`src/rtl/seq_pattern_gen.sv`:
```
// Serial pattern transmitter: shifts a latched pattern out MSB-first, repeating it
// with an optional idle gap, and pulses done when the burst completes.
module seq_pattern_gen #(
   parameter int PAT_W = 4,
   parameter int CNT_W = 8,
   parameter int GAP_W = 4
) (
   input  logic             clk,
   input  logic             rst,
   input  logic             start,
   input  logic [PAT_W-1:0] pattern,
   input  logic [CNT_W-1:0] repeat_n,
   input  logic [GAP_W-1:0] gap,
   input  logic             abort,
   output logic             dout,
   output logic             dout_valid,
   output logic             last_bit,
   output logic             busy,
   output logic             done
);

   localparam int BW = (PAT_W > 1) ? $clog2(PAT_W) : 1;
   localparam logic [BW-1:0] LAST_IDX = BW'(PAT_W - 1);

   typedef enum logic [1:0] {S_IDLE, S_SHIFT, S_GAP, S_DONE} state_t;

   state_t           state, state_n;
   logic [PAT_W-1:0] pat_q, pat_n;
   logic [CNT_W-1:0] rep_q, rep_n;
   logic [GAP_W-1:0] gap_q, gap_n;
   logic [GAP_W-1:0] gcnt_q, gcnt_n;
   logic [BW-1:0]    bit_q, bit_n;
   logic [BW-1:0]    idx;
   logic             dout_n, valid_n, last_n, busy_n, done_n;

   // Next-state logic; outputs are derived from the next state so they can be
   // registered and still line up with the state they describe.
   always_comb begin
      state_n = state;
      pat_n   = pat_q;
      rep_n   = rep_q;
      gap_n   = gap_q;
      gcnt_n  = gcnt_q;
      bit_n   = bit_q;
      case (state)
         S_IDLE: begin
            if (start) begin
               if (repeat_n != '0) begin
                  pat_n   = pattern;
                  rep_n   = repeat_n;
                  gap_n   = gap;
                  bit_n   = '0;
                  state_n = S_SHIFT;
               end else begin
                  state_n = S_DONE;
               end
            end
         end
         S_SHIFT: begin
            if (bit_q == LAST_IDX) begin
               rep_n = rep_q - CNT_W'(1);
               bit_n = '0;
               if (rep_q == CNT_W'(1)) begin
                  state_n = S_DONE;
               end else if (gap_q == '0) begin
                  state_n = S_SHIFT;
               end else begin
                  gcnt_n  = gap_q - GAP_W'(1);
                  state_n = S_GAP;
               end
            end else begin
               bit_n = bit_q + BW'(1);
            end
         end
         S_GAP: begin
            if (gcnt_q == '0) begin
               state_n = S_SHIFT;
            end else begin
               gcnt_n = gcnt_q - GAP_W'(1);
            end
         end
         default: state_n = S_IDLE;
      endcase
      if (abort && (state != S_IDLE)) begin
         state_n = S_IDLE;
         bit_n   = '0;
         gcnt_n  = '0;
      end

      idx     = LAST_IDX - bit_n;
      valid_n = (state_n == S_SHIFT);
      dout_n  = valid_n & pat_n[idx];
      last_n  = valid_n & (bit_n == LAST_IDX);
      busy_n  = (state_n != S_IDLE);
      done_n  = (state_n == S_DONE);
   end

   // State, latched burst parameters and registered outputs
   always_ff @(posedge clk) begin
      if (rst) begin
         state      <= S_IDLE;
         pat_q      <= '0;
         rep_q      <= '0;
         gap_q      <= '0;
         gcnt_q     <= '0;
         bit_q      <= '0;
         dout       <= 1'b0;
         dout_valid <= 1'b0;
         last_bit   <= 1'b0;
         busy       <= 1'b0;
         done       <= 1'b0;
      end else begin
         state      <= state_n;
         pat_q      <= pat_n;
         rep_q      <= rep_n;
         gap_q      <= gap_n;
         gcnt_q     <= gcnt_n;
         bit_q      <= bit_n;
         dout       <= dout_n;
         dout_valid <= valid_n;
         last_bit   <= last_n;
         busy       <= busy_n;
         done       <= done_n;
      end
   end

endmodule

```
`config.mk`:
```
export PLATFORM = ihp-sg13g2
export DESIGN_NAME = seq_pattern_gen
export DESIGN_NICKNAME = d
export VERILOG_FILES = /design/src/rtl/seq_pattern_gen.sv
export SDC_FILE = /design/constraint.sdc
export NUM_CORES = 1
export LEC_CHECK = 0
export ABC_AREA = 1
export CORE_UTILIZATION = 45
export CTS_BUF_LIST = sg13g2_buf_16
export DETAILED_ROUTE_END_ITERATION = 10
export DONT_BUFFER_PORTS = 1
export PLACE_DENSITY = 0.6
export SYNTH_ARGS = -nofsm -noshare
export SYNTH_HDL_FRONTEND = slang
export SYNTH_SLANG_ARGS = --single-unit
```
`constraint.sdc`:
```
create_clock -name clk -period 2.55 [get_ports clk]
set_input_delay 0.255 -clock clk [delete_from_list [all_inputs] [get_ports clk]]
set_output_delay 0.255 -clock clk [all_outputs]
set_load 0.05 [all_outputs]
```
* Yosys cells after proc, flatten, opt, wreduce, memory -nomap -nowiden *
Cells that the tools add are included.
W data, S select, Z words.

cells by class
  add/subtract/negate cells = 5
  order comparisons = 1
  equal/unequal tests = 13
  muxes and demuxes = 27
  bitwise gates (word level) = 2
  reductions and logical operators = 13

operator list
  kind                   count
  $mux W4                7
  $mux W8                3
  $mux W2                11
  $pmux W8 S2            1
  $ne A2 B2 Y1 const B   6
  $eq A2 B2 Y1 const B   4
  $eq A8 B1 Y1 const B   1
  $logic_not A4 Y1       2
  $pmux W4 S2            1
  $reduce_bool A2 Y1     4
  $reduce_bool A8 Y1     1
  $sub A4 B1 Y4 const B  2
  $sub A8 B1 Y8 const B  1
  $pmux W2 S3            1
  $reduce_and A5 Y1      1
  $eq A2 B1 Y1 const B   2
  $pmux W2 S2            1
  $reduce_and A4 Y1      1
  $lt A2 B3 Y1 const B   1
  $reduce_and A3 Y1      1
  $add A2 B1 Y2 const B  1
  $and A1 B1 Y1          2
  $bmux W1 S2            1
  $logic_not A2 Y1       1
  other kinds (4)        4

storage, ports and cells
  flip-flop bits (word level) = 29
  bits of input ports = 20
  output and inout bits = 5

* Logic depth before layout (Yosys ltp) *
Gate-level depths: netlist of run 1.

  depth in word-level cells = 9
  depth in mapped cells = 11
  mapped depth without buffers = 11

* Least setup slack after synthesis of run 1 *
Ideal clock, no wire load.

  kind = input port to flip-flop
  start point = input repeat_n[0]
  end point = register rep_q[5]
  library setup time = 123 ps
  data arrival time = 936 ps
  path slack = 1490 ps
  stages = 9
  buffers on the path = 1
  cell sequence = nor2_1 nand2_1 nor2_2 nor2b_2 nor2_2 inv_4 buf_16 o21ai_1 a21oi_2

between the ends
  longest elaborated chain between the ends = 3

RTL lines
  what                         line  source
  from (decl)                  12    input logic [CNT_W-1:0] repeat_n,
  $reduce_bool A8 Y1           48    if (repeat_n != '0) begin
  $ne A2 B2 Y1 (no line)       -
  $reduce_and A4 Y1 (no line)  -
  to (signal assigned)         115   rep_q <= rep_n;
  to (decl)                    29    logic [CNT_W-1:0] rep_q, rep_n;

Every way passes these cells.
A chain may end at the register's enable or synchronous reset.

* Worst setup path in the final report of run 1 *
  start point = register state[0]
  end point = register dout

between the ends
  longest elaborated chain between the ends = 7
  elaborated cells on any way between the ends = 18

RTL lines
  what                                                       line    source
  from (decl)                                                27      state_t state, state_n;
  from (signal assigned)                                     113     state <= state_n;
  $eq A2 B1 Y1, or another cell as far along                 45      case (state)
  $pmux W2 S2 / $logic_and A1 B1 Y1 (equally long branches)  45, 84
  $mux W2                                                    84      if (abort && (state != S_IDLE)) begin
  $sub A2 B2 Y2                                              90      idx = LAST_IDX - bit_n;
  $bmux W1 S2                                                92      dout_n = valid_n & pat_n[idx];
  $mux W1 (implied by the code)                              92
  $and A1 B1 Y1 (*)                                          92
  to (signal assigned)                                       119     dout <= dout_n;
  to (decl)                                                  15      output logic dout,

Every way passes the cells marked *; elsewhere a longest branch is shown, timed or not. The select of a mux whose other input is x is not followed.

==> impl_metrics.yaml, run 1 <==
run_status:
  outcome: "finished clean"
drt:
  drc: 0
  vias_per_cell: 5.23
  routedWlPerCell_um: 19.2
  dr.pass1.iters: 4
  drt_iter0_drc: 62
  routed_wl_um: 5080
  vias: 1386
  final_antenna_net_count: 0
timing:
  drv_slew: 0
  hold_viol: 0
  finClkSkew_ns: 0.00192
  relSlewSlack_pct: 89.7
  drv_fanout: 0
  tightest_slew_ns: 0.259
  setup_viol: 0
  fin_tns_setup_ns: 0
  fin_crit_sh_pct: 51.2
  max_freq_mhz: 766
  min_period_ns: 1.31
  grt_setup_unrepaired: "false"
  layout_setup_ws_ns: 1.24
setup_path:
  required_ns: 2.58
  r2r_slack_ns: 1.24
  start_kind: "register"
  cp-endpoint: "dout"
  r2r_end: "dout"
  crit_path_max_fanout: 8
  crit_path_end_kind: "register"
  crit_type: "register to register"
  cp_data_arrival_time_ns: 1.33
  critPathLaunch: "state[0]"
  r2r_cells: 9
  timing.rr.start: "state[0]"
place:
  dpl_worst_slack_ns: 1.24
  io_buffers: 0
  place.gp.congestion: 0.457
  dp_hpwl_um: 4010
  place_inst: 253
logic_synthesis:
  synth_cell_types: 23
  ys_seq_area_share_pct: 45.8
  yosys.area.top_type_share_pct: 45.8
  synth_seq_cells: 29
  synth.area.top_cells: "dfrbpq_1 (46%), nand2_1 (9.4%), o21ai_1 (6.1%), nor2_1 (6.1%), a21oi_1 (5.6%)"
  synth_top_area_cell: "dfrbpq_1"
  netlist_area_um2: 3100
  yosys_warnings: 1
  syn-instance-count: 223
  synth.avg_cell_area_um2: 13.9
floorplan:
  rows: 21
  core_area_um2: 6550
  fp.dieW_um: 118
  nWellTaps: 0
  ioPinCount: 25
  chipHeight_um: 118
  start_util_pct: 47.3
  die_area_um2: 13900
clock_tree:
  cts_setup_buffers: 0
  clock_path_buffers: 2
  clockRootBuffer: "buf_16"
  postCtsResizedCells: 0
  clock_latency_ns: 0.16
  clock_sinks: 29
  cts_tree: "built"
  ctsHoldBuffers: 0
  clk_pin_slew_ns: 0.02
  htree_num_levels: 3
  cts_made_buffers: 9
layout:
  syn_to_final_growth_pct: 19.4
  final_cell_mix: "nand2_1 (40), dfrbpq_1 (29), tiehi (29)"
  drive_gt1_share_pct: 10.9
  n_fill_cell: 390
  final_common_cell: "nand2_1"
  stdcell_count: 265
  insertedDiodeCount: 0
  final_nets: 284
power:
  vdd.ir_drop.worst_mv: 4.40
  power_density_nw_per_um2: 411
  power.leakage_nw: 194
grt:
  grt_pass1_wl_um: 8470
  use_metal2_pct: 15.1
  antenna_found_initial: 0
  grt_usage_pct: 5.67
  grtUsagemetal3_pct: 8.43
  grt.busiest_layer: "Metal2"
  grt-ovfl-total: 0
  grt_pass1_vias: 1424
  grt_max_degree: 13
  grt_util_metal4_pct: 0
worst_hold_path:
  hold_path_class: "primary input to register"
job:
  max-cap-violations: 0
## report_power, final
part	switching [W]	internal (W)	total, W
Clock	0.000171	0.000514	0.000686
Sequential	0.0000246	0.000662	0.000686
Combinational	0.0000942	0.0000551	0.000149
Total	0.000290	0.00123	0.00152
## synth_stat cells (all sizes together)
library cell / number
nand2: 43
nor2: 31
dfrbpq: 29
inv: 27
a21oi: 25
o21ai: 21
nand3: 16
nand2b: 9
nor2b: 6
xnor2: 6
buf: 4
nor3: 3
and2: 1
nand3b: 1
tiehi: 1
## cells by family (layout without fill, tap and decap cells)
logic type / Yosys count / count (layout) / synth area share, %
other: 1 / 29 / 0.234
XOR/XNOR: 6 / 6 / 2.81
AND/OR/NAND/NOR: 110 / 110 / 29.0
AO/OA/AOI/OAI: 46 / 46 / 14.5
flip-flops: 29 / 29 / 45.8
buffers and inverters: 31 / 45 / 7.66
## how the worst min path moves through the flow
| stage | depth (start not counted) | endpoint | start |
|---|---|---|---|
| 5_1_grt | 1 | pat_q[2] | rst |
| 3_5_place_dp | 2 | pat_q[2] | pat_q[2] |
| 6_report | 1 | rep_q[6] | rst |
| 2_1_floorplan | 2 | gap_q[3] | gap_q[3] |
| 4_1_cts | 1 | pat_q[2] | rst |
| 3_3_place_gp | 2 | pat_q[2] | pat_q[2] |
## through the flow
| step | hold WS, ns | cell area, µm² | util (%) | total power (W) |
|---|---|---|---|---|
| 2_1_floorplan | 0.279 | 3310 | - | 0.000816 |
| 3_3_place_gp | 0.288 | 3280 | 50.0 | 0.000839 |
| 3_5_place_dp | 0.289 | 3280 | 50.0 | 0.000839 |
| 4_1_cts | 0.151 | 3700 | 56.5 | 0.00153 |
| 5_1_grt | 0.148 | 3700 | 56.5 | 0.00158 |
| 6_report | 0.151 | 3700 | 56.5 | 0.00152 |
## registers in the layout, indices dropped and copies added (netlist names)
| signal | count |
|---|---|
| bit_q | 2 |
| busy | 1 |
| done | 1 |
| dout | 1 |
| dout_valid | 1 |
| gap_q | 4 |
| gcnt_q | 4 |
| last_bit | 1 |
| pat_q | 4 |
| rep_q | 8 |
| state | 2 |
## routing by layer
layer / part of all wire [%] / wire, µm
Metal2: 57 / 2910
Metal4: 0.14 / 7
Metal3: 43 / 2160
Metal5: 0 / 0
## critical path: stages, from the launching register on
cell	delay, ns
dfrbpq_1	0.22
inv_4	0.04
nand3_1	0.15
inv_2	0.08
nor2b_2	0.13
buf_1	0.20
nand2_1	0.11
nand3_1	0.07
nand3_1	0.09
a21oi_1	0.08
## layout make-up
class	count	area, µm²	share of cell area, %
Clock buffer	9	408	11.0
Clock inverter	3	16.3	0.441
Inverter	27	167	4.51
Multi-Input combinational cell	162	1440	38.8
Sequential cell	29	1420	38.4
Tie cell	29	210	5.68
Timing Repair Buffer	6	43.5	1.18
No activity file was read; power rests on OpenSTA's default activity.
==> run 2, diff against run 1 <==
Settings changed: ABC_AREA 1 to 0, PLACE_DENSITY 0.6 to 0.63.
Clock period 2.55 ns to 1.13 ns, I/O delays scaled along.
==> run 2 against run 1 <==
Against the previous run: sequential share of layout area is 3.6 points lower; register-to-register slack worse by 1.2 ns; non-clock buffer count is 35 higher; first-iteration DRC count is 53% higher; flip-flop and latch count stayed put; critical path type unchanged.
==> impl_metrics.yaml, run 2 <==
timing:
  grt_setup_unrepaired: "true"
  drv_slew: 0
  finClkSkew_ns: 0.00140
  hold_viol: 0
  drv_fanout: 0
  fin_crit_sh_pct: 96.6
  relSlewSlack_pct: 90.8
  max_freq_mhz: 916
  min_period_ns: 1.09
  fin_hold_ws_ns: 0.00869
  setup_viol: 0
  tightest_slew_ns: 0.230
floorplan:
  rows: 22
  core_area_um2: 6990
  chipHeight_um: 120
  fp.dieW_um: 120
  nWellTaps: 0
  die_area_um2: 14300
  ioPinCount: 25
  start_util_pct: 46.1
layout:
  final_cell_area_um2: 4110
  insertedDiodeCount: 0
  n_fill_cell: 410
  final_nets: 308
  final-seq-area_um2: 1430
  final_common_cell: "buf_1"
  multi_input_area_um2: 1660
  syn_to_final_growth_pct: 27.7
  largest_reg_flops: 8
  drive_gt1_share_pct: 11.8
  final_cell_mix: "buf_1 (36), tiehi (29), nand2_1 (28)"
  top_register: "rep_q"
  stdcell_count: 289
grt:
  grt_max_degree: 19
  grt_usage_pct: 6.10
  grt_pass1_wl_um: 9720
  antenna_found_initial: 0
  grt_pass1_vias: 1683
  grt-ovfl-total: 0
run_status:
  outcome: "finished clean"
logic_synthesis:
  synth.avg_cell_area_um2: 14.8
  synth.area.top_cells: "dfrbpq_1 (44%), o21ai_1 (6.8%), nand2_1 (6.5%), nor2_1 (5.0%), a21oi_1 (4.2%)"
  syn-instance-count: 217
  yosys.area.top_type_share_pct: 44.1
  synth_top_area_cell: "dfrbpq_1"
  ys_seq_area_share_pct: 44.1
  synth_seq_cells: 29
  yosys_warnings: 1
  netlist_area_um2: 3220
  synth_cell_types: 32
  yosys-top-cells-count: "dfrbpq_1 (29), nand2_1 (29), o21ai_1 (24), nor2_1 (22), a21oi_1 (15)"
  ys.flop_type: "dfrbpq_1"
clock_tree:
  cts_made_buffers: 9
  ctsHoldBuffers: 0
  clk_pin_slew_ns: 0.02
  clock_latency_ns: 0.16
  cts_tree: "built"
  clock_path_buffers: 2
  htree_num_levels: 3
  clockRootBuffer: "buf_16"
  clock_sinks: 29
drt:
  final_antenna_net_count: 0
  dr.pass1.iters: 4
  drt_iter0_drc: 95
  routed_wl_um: 5950
  vias_per_cell: 5.72
  vias: 1653
  drc: 0
  routedWlPerCell_um: 20.6
power:
  power.leakage_nw: 198
  p_total_w: 0.00348
  vdd.ir_drop.worst_mv: 6.63
  power_density_nw_per_um2: 847
setup_path:
  cp_data_arrival_time_ns: 1.14
  crit_path_end_kind: "register"
  start_kind: "register"
  crit_path_max_fanout: 3
  r2r_slack_ns: 0.04
  slowest_stage: "and4_2"
  path_cells: "nor4_2, and4_2, nand2b_1, a221oi_1, buf_2, nand2_2, buf_1, inv_1"
  cpPeakStageDelay_ns: 0.22
  required_ns: 1.18
  crit_type: "register to register"
job:
  max-cap-violations: 0
place:
  dp_hpwl_um: 4550
  placed_area_um2: 3630
  place_inst: 274
  place.gp.congestion: 0.475
  io_buffers: 0
worst_hold_path:
  hold_path_class: "primary input to register"
[run 2: cell types whose count changed after synthesis, moves of 5 or more]
cell,previous run,this run
inv_1,22,13
mux2_1,0,7
a221oi_1,0,6
xnor2_1,6,1
nand2_1,40,29
a21oi_2,6,0
a22oi_1,0,9
nand3_1,16,7
[run 2: worst max-delay path, delay by kind of cell, from the launching register on]
kind,cells,cell delay (ns)
buffers and inverters,3,0.22
AOI/OAI and AO/OA,1,0.08
DFF,1,0.19
and+or+nand+nor,4,0.49
[run 2: worst paths after layout]
kind | startpoint | endpoint | depth (start not counted)
setup / recovery | rep_q[7] | dout_valid | 8
hold / removal | rst | pat_q[1] | 1
setup reg to reg | rep_q[7] | dout_valid | 8
hold reg to reg | pat_q[2] | pat_q[2] | 2
[run 2: through the flow]
step	setup TNS [ns]	setup slack, ns	util [%]
6_report	0	0.0383	58.9
5_1_grt	-0.0787	-0.0265	58.9
4_1_cts	0	0.00983	58.0
3_5_place_dp	0	0.0142	51.9
3_3_place_gp	0	0.0210	51.9
2_1_floorplan	0	0.0369	-
[run 2: layout make-up]
type / count / share of cell area [%]
Tie cell: 29 / 5.12
Multi-Input combinational cell: 165 / 40.3
Clock inverter: 3 / 0.397
Inverter: 13 / 1.72
Timing Repair Buffer: 41 / 7.81
Clock buffer: 9 / 9.93
Sequential cell: 29 / 34.8
[run 2: what timing repair did]
item,in CTS,in global routing
setup endpoints to repair,1,17
pin swaps,0,11
setup buffers,0,3
hold endpoints to repair,0,0
resized for setup,1,12
[run 2: where the power goes]
| group | total, W | switching, W | internal (W) |
|---|---|---|---|
| Combinational | 0.000382 | 0.000211 | 0.000172 |
| Sequential | 0.00155 | 0.0000584 | 0.00149 |
| Clock | 0.00156 | 0.000394 | 0.00116 |
[run 2: per-layer routing]
layer	track usage [%]	wire [µm]	vias to the layer above
Metal4	0	151	5
Metal2	16.4	3370	721
Metal5	0	22	-
Metal3	8.92	2400	35
Metal1	-	-	892
[run 2: kinds of logic (layout without fill, tap and decap cells)]
kind of cell / Yosys count / count (layout) / share of synthesized area [%]
AO/OA/AOI/OAI: 54 / 54 / 16.7
XOR/XNOR: 3 / 3 / 1.35
buffers and inverters: 22 / 66 / 5.07
flip-flops: 29 / 29 / 44.1
multiplexers: 7 / 7 / 3.94
other: 1 / 29 / 0.225
AND/OR/NAND/NOR: 101 / 101 / 28.6
==> run 3, diff against run 2 <==
Settings changed: PLACE_DENSITY 0.63 to 0.6.
Clock period 1.13 ns to 1.3 ns, I/O delays scaled along.
==> run 3 against run 2 <==
Against the previous run: wire length shrank 5.8%; largest cell class unchanged; flip-flop and latch count is the same; non-clock buffer count shrank 20.
==> impl_metrics.yaml, run 3 (synthesis gave the netlist of run 2 again) <==
run_status:
  outcome: "finished clean"
clock_tree:
  cts_made_buffers: 9
  clk_pin_slew_ns: 0.02
  htree_num_levels: 3
  clock_sinks: 29
  clock_latency_ns: 0.16
  clock_path_buffers: 2
  ctsHoldBuffers: 0
  cts_tree: "built"
  clockRootBuffer: "buf_16"
grt:
  grt-ovfl-total: 0
  grt_pass1_vias: 1624
  grt_pass1_wl_um: 9350
  grt_usage_pct: 5.88
  grt_max_degree: 19
  antenna_found_initial: 0
drt:
  routedWlPerCell_um: 20.8
  routed_wl_um: 5600
  vias_per_cell: 5.91
  drt_iter0_drc: 91
  wl_metal2_um: 3130
  drc: 0
  final_antenna_net_count: 0
  vias: 1589
  dr_wl_metal4_um: 143
  dr.pass1.iters: 4
  wl_metal3_um: 2330
place:
  dp_hpwl_um: 4330
  place_inst: 255
  placed_area_um2: 3470
  io_buffers: 0
  place.gp.congestion: 0.469
setup_path:
  crit_buf_inv: 1
  path_cells: "nor2_2, nand2_1, o21ai_1, buf_1, o21ai_1, a221oi_1"
  required_ns: 1.32
  cp-endpoint: "rep_q[0]"
  slowest_stage: "dfrbpq_1"
  critPathLaunch: "state[0]"
  crit_path_end_kind: "register"
  cp_data_arrival_time_ns: 1.22
  cpPeakStageDelay_ns: 0.24
  crit_path_max_fanout: 7
  r2r_cells: 6
  path_depth: 6
  timing.rr.start: "state[0]"
  cp_top_family: "compound AO/OA/AOI/OAI gates"
  start_kind: "register"
  r2r_slack_ns: 0.1
  r2r_end: "rep_q[0]"
  cpMostUsedCell: "o21ai_1"
  crit_type: "register to register"
floorplan:
  ioPinCount: 25
  fp.dieW_um: 120
  nWellTaps: 0
  core_area_um2: 6990
  start_util_pct: 46.1
  rows: 22
  chipHeight_um: 120
  die_area_um2: 14300
power:
  p_int_w: 0.00242
  power_density_nw_per_um2: 762
  power.leakage_nw: 210
  vdd.ir_drop.worst_mv: 9.04
  p_comb_share_pct: 9.7
  seq_power_share_pct: 45.1
  p_clk_share_pct: 45.2
  p_sw_share_pct: 18.8
  p_sw_w: 0.000560
timing:
  fin_crit_sh_pct: 92.7
  tightest_slew_ns: 0.224
  max_freq_mhz: 830
  setup_viol: 0
  hold_viol: 0
  relSlewSlack_pct: 91.1
  finClkSkew_ns: 0.00285
  drv_fanout: 0
  drv_slew: 0
  grt_setup_unrepaired: "true"
  min_period_ns: 1.20
layout:
  final_cell_area_um2: 3920
  final_nets: 288
  insertedDiodeCount: 0
  final_util_pct: 56.1
  stdcell_count: 269
  syn_to_final_growth_pct: 21.6
  drive_gt1_share_pct: 8.18
  final_cell_mix: "nand2_1 (29), dfrbpq_1 (29), tiehi (29)"
  top_register: "rep_q"
  largest_reg_flops: 8
worst_hold_path:
  hold_path_class: "primary input to register"
  hold_depth: 1
job:
  max-cap-violations: 0
## run 3: changes by cell type in the layout (fill, tap and decap cells not counted), sizes merged
cell	change
buf	-20
## run 3: cell type report
class	count	area, µm²
Clock buffer	9	408
Clock inverter	3	16.3
Fill cell	398	3070
Inverter	13	70.8
Multi-Input combinational cell	165	1630
Sequential cell	29	1420
Tie cell	29	210
Timing Repair Buffer	21	158
## run 3: per-layer routing
metal   GRT usage (%)  part of all wire (%)  vias to the layer above
Metal5              0                     0                        -
Metal4              0                   2.6                        0
Metal3           9.35                    42                       29
Metal2           14.8                    56                      701
Metal1              -                     -                      859
## run 3: worst reg2reg max path: stages (launching register included)
cell and delay [ns]:
dfrbpq_1 0.24, nor2_2 0.14, nand2_1 0.10, o21ai_1 0.20, buf_1 0.18, o21ai_1 0.07, a221oi_1 0.14
## run 3: per-stage QoR
| stage | total power, W | setup TNS, ns | worst slack [ns] | hold slack (ns) |
|---|---|---|---|---|
| 2_1_floorplan | 0.00158 | 0 | 0.207 | 0.233 |
| 3_3_place_gp | 0.00163 | 0 | 0.115 | 0.191 |
| 3_5_place_dp | 0.00164 | 0 | 0.0507 | 0.193 |
| 4_1_cts | 0.00300 | 0 | 0.0466 | 0.0162 |
| 5_1_grt | 0.00309 | -0.00396 | -0.00396 | 0.0113 |
| 6_report | 0.00298 | 0 | 0.0951 | 0.0261 |
## run 3: timing repair
action / in CTS / in global routing
setup endpoints to repair: 0 / 4
setup buffers: 0 / 2
gates resized for setup: 0 / 2
## run 3: worst min-delay path by stage
stage | start | slack (ns) | end
2_1_floorplan | gap[0] | 0.23 | gap_q[0]
3_3_place_gp | rst | 0.19 | pat_q[3]
3_5_place_dp | rst | 0.19 | pat_q[3]
4_1_cts | rst | 0.02 | pat_q[3]
5_1_grt | rst | 0.01 | pat_q[3]
6_report | rst | 0.03 | pat_q[3]
## run 3: power groups by stage
stage | clock network (W) | logic, W | registers, W
3_3_place_gp | 0 | 0.000283 | 0.00135
4_1_cts | 0.00137 | 0.000287 | 0.00134
3_5_place_dp | 0 | 0.000284 | 0.00135
2_1_floorplan | 0 | 0.000238 | 0.00134
5_1_grt | 0.00141 | 0.000328 | 0.00135
6_report | 0.00135 | 0.000291 | 0.00134
